**config.mk**
```make
export PLATFORM = asap7
export DESIGN_NAME = seq_hit_counter
export DESIGN_NICKNAME = d
export VERILOG_FILES = /design/src/rtl/seq_hit_counter.sv
export SDC_FILE = /design/constraint.sdc
export NUM_CORES = 1
export LEC_CHECK = 0
export BUFFER_PORTS_ARGS = -buffer_cell BUFx3_ASAP7_75t_R
export CORE_MARGIN = 1
export CORE_UTILIZATION = 44
export CORNER = WC
export DETAILED_ROUTE_END_ITERATION = 10
export PLACE_DENSITY = 0.61
export SETUP_SLACK_MARGIN = 50.0
export SYNTH_ARGS = -nofsm -noshare
export SYNTH_HDL_FRONTEND = slang
export SYNTH_SLANG_ARGS = --single-unit
```
**constraint.sdc**
```tcl
# times in ps, capacitances in fF
create_clock -name clk -period 1520 [get_ports clk]
set_clock_uncertainty 10 [all_clocks]
set_input_delay 76 -clock clk [delete_from_list [all_inputs] [get_ports clk]]
set_output_delay 76 -clock clk [all_outputs]
set_load 5 [all_outputs]
```
**src/rtl/seq_hit_counter.sv**
```systemverilog
// rtl/seq_hit_counter.sv - windowed rising-edge hit counter for the 110 sequence detector
//
// Counts rising edges of the detector flag over programmable windows of
// clock cycles. Each window total goes into a single-entry valid/ready
// result register. Windows run back-to-back while enable stays high.
//
// Optional feature macro: HIT_SATURATE_EN
//   defined   - accumulator and closing sum saturate at 2^CNT_W-1
//   undefined - accumulator and closing sum wrap modulo 2^CNT_W
//
// Ports:
//   clk       - clock, all state changes on its rising edge
//   reset     - synchronous active-low reset
//   det       - detector flag (sequence detector out)
//   enable    - run measurement windows while high
//   win_len   - window length in cycles, 0 treated as 1, sampled per window
//   cnt_out   - hit count of the last completed window
//   cnt_valid - cnt_out holds an unconsumed result
//   cnt_ready - consumer accepts the result when high with cnt_valid
//   overrun   - sticky, an unconsumed result was overwritten
//   ovr_clr   - clears overrun (a simultaneous set wins)

module seq_hit_counter #(
  parameter int CNT_W = 8,
  parameter int WIN_W = 16
) (
  input  logic             clk,
  input  logic             reset,
  input  logic             det,
  input  logic             enable,
  input  logic [WIN_W-1:0] win_len,
  output logic [CNT_W-1:0] cnt_out,
  output logic             cnt_valid,
  input  logic             cnt_ready,
  output logic             overrun,
  input  logic             ovr_clr
);

  typedef enum logic {
    IDLE = 1'b0,
    RUN  = 1'b1
  } state_t;

  state_t           state;
  logic             det_q;
  logic [CNT_W-1:0] acc;
  logic [WIN_W-1:0] wc;
  logic [WIN_W-1:0] len;

  logic             hit;
  logic [WIN_W-1:0] win_len_eff;
  logic             closing;
  logic             accept;
  logic             ovr_set;
  logic [CNT_W-1:0] sum;

  always_comb begin
    hit         = det & ~det_q;
    win_len_eff = (win_len == '0) ? WIN_W'(1) : win_len;
    closing     = (state == RUN) && enable && (wc == len - WIN_W'(1));
    accept      = cnt_valid & cnt_ready;
    ovr_set     = closing & cnt_valid & ~cnt_ready;
`ifdef HIT_SATURATE_EN
    // Once the accumulator is all ones a further hit leaves it pinned there.
    sum = (&acc) ? acc : acc + CNT_W'(hit);
`else
    sum = acc + CNT_W'(hit);
`endif
  end

  always_ff @(posedge clk) begin
    if (!reset) begin
      state     <= IDLE;
      det_q     <= 1'b0;
      acc       <= '0;
      wc        <= '0;
      len       <= WIN_W'(1);
      cnt_out   <= '0;
      cnt_valid <= 1'b0;
      overrun   <= 1'b0;
    end else begin
      // Edge history runs in every state so a level spanning IDLE->RUN is one hit at most.
      det_q <= det;

      case (state)
        IDLE: begin
          acc <= '0;
          wc  <= '0;
          if (enable) begin
            state <= RUN;
            len   <= win_len_eff;
          end
        end
        RUN: begin
          if (!enable) begin
            // Partial window is dropped; the result register is left alone.
            state <= IDLE;
            acc   <= '0;
            wc    <= '0;
          end else if (closing) begin
            acc <= '0;
            wc  <= '0;
            len <= win_len_eff;
          end else begin
            acc <= sum;
            wc  <= wc + WIN_W'(1);
          end
        end
        default: state <= IDLE;
      endcase

      // A closing cycle loads the new result even when the old one is being
      // accepted in the same cycle, so valid stays high without a gap.
      if (closing) begin
        cnt_out   <= sum;
        cnt_valid <= 1'b1;
      end else if (accept) begin
        cnt_valid <= 1'b0;
      end

      if (ovr_set) begin
        overrun <= 1'b1;
      end else if (ovr_clr) begin
        overrun <= 1'b0;
      end
    end
  end

endmodule

```
Yosys cells after proc, flatten, opt, wreduce, memory -nomap -nowiden:

Cells that the tools add are included.

* output and inout port bits: 10
* flip-flop bits (word level): 52

* multiplexer cells: 16
* add/sub/neg operators: 3
* bitwise operators: 7
* eq/ne operators: 4
* reduce and logical (&&, ||, !) cells: 6

Operators by type and width (number)
* 16-bit 2-to-1 mux: 6
* 16-bit one-hot mux with 2 select lines: 2
* 16-bit by 1-bit adder with 16-bit output (second input constant): 1
* 16-bit == test: 1
* 16-bit zero test: 1
* 8-bit 2-to-1 mux: 2
* 8-bit one-hot mux with 2 select lines: 1
* 16-bit by 1-bit subtractor with 16-bit output (second input constant): 1
* 8-bit by 1-bit adder with 8-bit output: 1
* 1-bit 2-to-1 mux: 5
* 1-bit bitwise AND: 4
* 2-bit inequality test (second input constant): 2
* 2-bit nonzero test: 2
* 1-bit inverter: 3
* 3-bit AND reduction: 1
* 1-bit logical AND: 2
* 2-bit by 1-bit inequality test with 1-bit output (second input constant): 1

Logic depth before layout (Yosys ltp):

* depth after elaboration: 6
* gate-level depth with buffers: 9
* gate-level depth less buffers: 7

Worst setup path after synthesis:

No wires, ideal clock.

* path type: flip-flop to flip-flop
* start: reg len[0]
* end: reg overrun
* cell stages (with the launch flop): 10
* buffers on the path: 2
* data arrival time: 548.7 ps
* slack: 933.8 ps
* data required time: 1482.4 ps
* cell sequence: DFFHQNx1 > AND4x1 > BUFx2 > AND4x1 > XNOR2x2 > AO221x1 > OR4x1 > NOR2x1 > AO32x1 > BUFx2

* longest elaborated chain between the ends: 6
* elaborated cells between the ends (all ways): 7

RTL lines
* start, declared: line 48 `logic [WIN_W-1:0] len;`
* start signal, assigned: line 91 `len <= win_len_eff;`
* start signal, assigned: line 103 `len <= win_len_eff;`
* 16-bit by 1-bit subtractor with 16-bit output (*): line 60 `closing = (state == RUN) && enable && (wc == len - WIN_W'(1));`
* 16-bit == test (*): line 60
* 1-bit logical AND (*): line 60
* 1-bit bitwise AND (*) (2 in a row): line 62 `ovr_set = closing & cnt_valid & ~cnt_ready;`
* 1-bit 2-to-1 mux or 2-bit nonzero test (tied branches)
* end signal, assigned: line 80 `overrun <= 1'b0;`
* end signal, assigned: line 122 `overrun <= 1'b1;`
* end signal, assigned: line 124 `overrun <= 1'b0;`
* end, declared: line 35 `output logic overrun,`

Every way passes the cells marked *; elsewhere a longest branch is shown, timed or not.
A chain may end at the register's enable or synchronous reset.

Final worst setup path:

* start: reg len[0]
* end: reg wc[3]

* longest elaborated chain between the ends: 6

RTL lines
* 16-bit by 1-bit subtractor with 16-bit output: line 60
* 16-bit == test: line 60
* 1-bit logical AND: line 60
* 16-bit 2-to-1 mux: line 100 `end else if (closing) begin`
* 16-bit 2-to-1 mux: line 95 `if (!enable) begin`
* 16-bit one-hot mux with 2 select lines: line 85 `case (state)`
* end signal, assigned: line 106 `wc <= wc + WIN_W'(1);`
* end, declared: line 47 `logic [WIN_W-1:0] wc;`

No other way between the ends.

==> results.py <==
metrics = {
    "synthesis": {
        "yosys.area.top_type": "DFFHQNx1",
        "syn_nets": 347,
        "ys_top_cells_by_area": "DFFHQNx1, AND2x2, XOR2x2",
        "synthesis.area_sq_um": 41.8,
        "synthDistinctLibCells": 28,
        "yosys.area.top_type_share": 0.363,
        "seq_area_frac_synth": 0.363,
        "synthCells": 325,
        "ys.flop_type": "DFFHQNx1",
        "ys_warn_count": 1,
        "syn_avg_cell_area_sq_um": 0.129,
        "synth-seq-cells": 52,
        "synthArstFlopShare": 0,
    },
    "detailed_routing": {
        "first_iter_violations": 83,
        "route.detailed.drc": 0,
        "dr.pass1.iters": 4,
        "antenna_left": 0,
        "wl_per_cell_um": 1.72,
        "vias": 2786,
        "viasPerCell": 6.60,
        "routed_wl_um": 726,
    },
    "power_and_ir_drop": {
        "power_density_mw_per_mm2": 1410,
        "p_comb_frac": 0.188,
        "power.leakage_uw": 0.615,
        "p_switching_uw": 17.1,
        "p_sw_frac": 0.260,
        "p_int_uw": 48.2,
        "pwr-share-clk": 0.292,
        "power.total_uw": 65.9,
        "ir_drop_uv": 508,
        "seq_power_share": 0.520,
    },
    "setup_path": {
        "crit_path_top_delay_cell": "AND3x1",
        "setup.worst_path.end_class": "flip-flop",
        "critPathKind": "reg -> reg",
        "critical_path.cell_chain": "AND4x1 -> AND4x1 -> XNOR2x2 -> NAND2x1 -> OR4x1 -> AND3x1 -> AND3x1",
        "crit_fanout": 24,
        "cp_slowest_stage_delay_ps": 133,
        "required_ps": 1575,
        "timing.critical_path.from_type": "flip-flop",
        "cp.arrival_ps": 736,
    },
    "placement": {
        "place_congestion": 0.551,
        "io_buffers": 31,
        "dp_hpwl_um": 538,
        "dpl_cell_area_sq_um": 45.4,
    },
    "clock_network": {
        "cts-root-buf": "BUFx2",
        "cts_resized": 0,
        "clock_latency_ps": 89,
        "cts_tree": "done",
        "clkTransAtPathRegs_ps": 79,
        "cts_sinks": 52,
        "ctsHtreeMaxLevel": 2,
        "cts_buffer_depth": 2,
        "numCtsBuffers": 5,
    },
    "timing": {
        "min_period_over_period": 0.448,
        "tns_ps": 0,
        "fin_crit_ps": 680,
        "hold_viol": 0,
        "worst_slew_pin_slew_ps": 239,
        "finalSetupViolCount": 0,
        "rsz0062_at_grt": "false",
        "finalMaxSlewViolations": 0,
        "fmax_mhz": 1470,
        "slew_headroom": 0.254,
        "whs_ps": 5.50,
    },
    "run": {
        "drv_cap": 0,
    },
    "global_route": {
        "grt_overflow_total": 0,
        "grt_max_degree": 54,
        "grt_pass1_wl_mm": 1.17,
        "grt_usage": 0.0645,
        "first_global_vias": 2664,
    },
    "floorplanning": {
        "start_util": 0.455,
        "rows": 35,
        "die_w_um": 11.7,
        "coreArea_sq_um": 91.9,
        "dieArea_sq_um": 138,
        "die_y_um": 11.7,
        "ios": 32,
    },
    "final_layout": {
        "fin_area_sq_um": 46.6,
        "mostFrequentLayoutCells": "DFFHQNx1, AND2x2, AND3x1, INVx1, BUFx3",
        "drive_gt1_frac": 0.395,
        "nNetsFinal": 373,
        "fin_util": 0.508,
        "layout_commonest_cell": "DFFHQNx1",
        "diodes": 0,
        "syn_to_final_growth_pct": 11.5,
    },
    "min_path": {
        "hold_path_class": "in -> reg",
    },
    "run_status": {
        "outcome": "finished, final reports clean",
    },
}
[cell usage after synthesis (6+ instances only)]
library cell  number
AND4x1             9
OR4x1              6
OA211x2           16
XOR2x2            19
AND2x2            40
DFFHQNx1          52
OR2x2              6
NAND2x1           14
XNOR2x2           13
AND3x1            34
BUFx2             13
OAI21x1            6
OR5x1              6
INVx1             31
AO21x1            26
OR3x1              8
[cell families after synthesis]
family          count (synthesis)  synth area share
compound gates                 60             0.152
simple gates                  135             0.303
flops                          52             0.363
xor+xnor                       32             0.123
buf+inv                        46            0.0593
[final timing paths]
check                  from        end  slack, ps  cells after the start
hold / removal    cnt_ready  cnt_valid          5                      3
setup reg to reg     len[0]      wc[3]        840                      7
hold reg to reg      acc[5]     acc[5]         89                      2
setup / recovery     len[0]      wc[3]        840                      7
[what timing repair did]
action	in CTS	in global routing
setup buffers	0	0
hold buffers	3	0
hold endpoints to repair	3	0
[power by group through the flow]
| stage | Combinational (uW) | Clock, uW | Sequential [uW] |
|---|---|---|---|
| final | 12.4 | 19.2 | 34.3 |
| after global placement | 12.2 | 0 | 35.6 |
| after global routing | 13.0 | 20.3 | 34.4 |
| after CTS | 12.4 | 19.6 | 34.3 |
| after detailed placement | 12.2 | 0 | 35.6 |
| after floorplan | 10.7 | 0 | 35.2 |
[cell type report]
cell class,count,area [sq um]
clock buffer,7,0.875
clock inverter,1,0.102
fill,467,45.2
inverter,31,1.36
multi-input combinational,227,24.2
sequential,52,15.2
tap,70,2.04
timing repair buffer,34,2.93
[registers in the layout (all words and copies together), names as in the netlist]
| signal | count |
|---|---|
| len | 16 |
| overrun | 1 |
| cnt_valid | 1 |
| det_q | 1 |
| wc | 16 |
| cnt_out | 8 |
| state | 1 |
| acc | 8 |
[per-layer routing]
| layer | global-route usage | share of wire | wire length (um) |
|---|---|---|---|
| M3 | 0.136 | 0.51 | 368 |
| M2 | 0.141 | 0.40 | 293 |
| M6 | 0 | 0 | 0 |
| M4 | 0.0208 | 0.051 | 37 |
| M7 | 0 | 0 | 0 |
| M5 | 0.0145 | 0.036 | 26 |
[stage by stage]
stage / setup slack [ps] / instances
6_report: 840 / 422
4_1_cts: 840 / 422
3_3_place_gp: 861 / 411
3_5_place_dp: 853 / 411
5_1_grt: 810 / 422
2_1_floorplan: 934 / 325
[worst max-delay path: cells and delay by family (launching register included)]
family        cells  cell delay [ps]
xor+xnor          1               64
simple gates      6              454
flops             1              123
(Power assumes the default switching activity.)
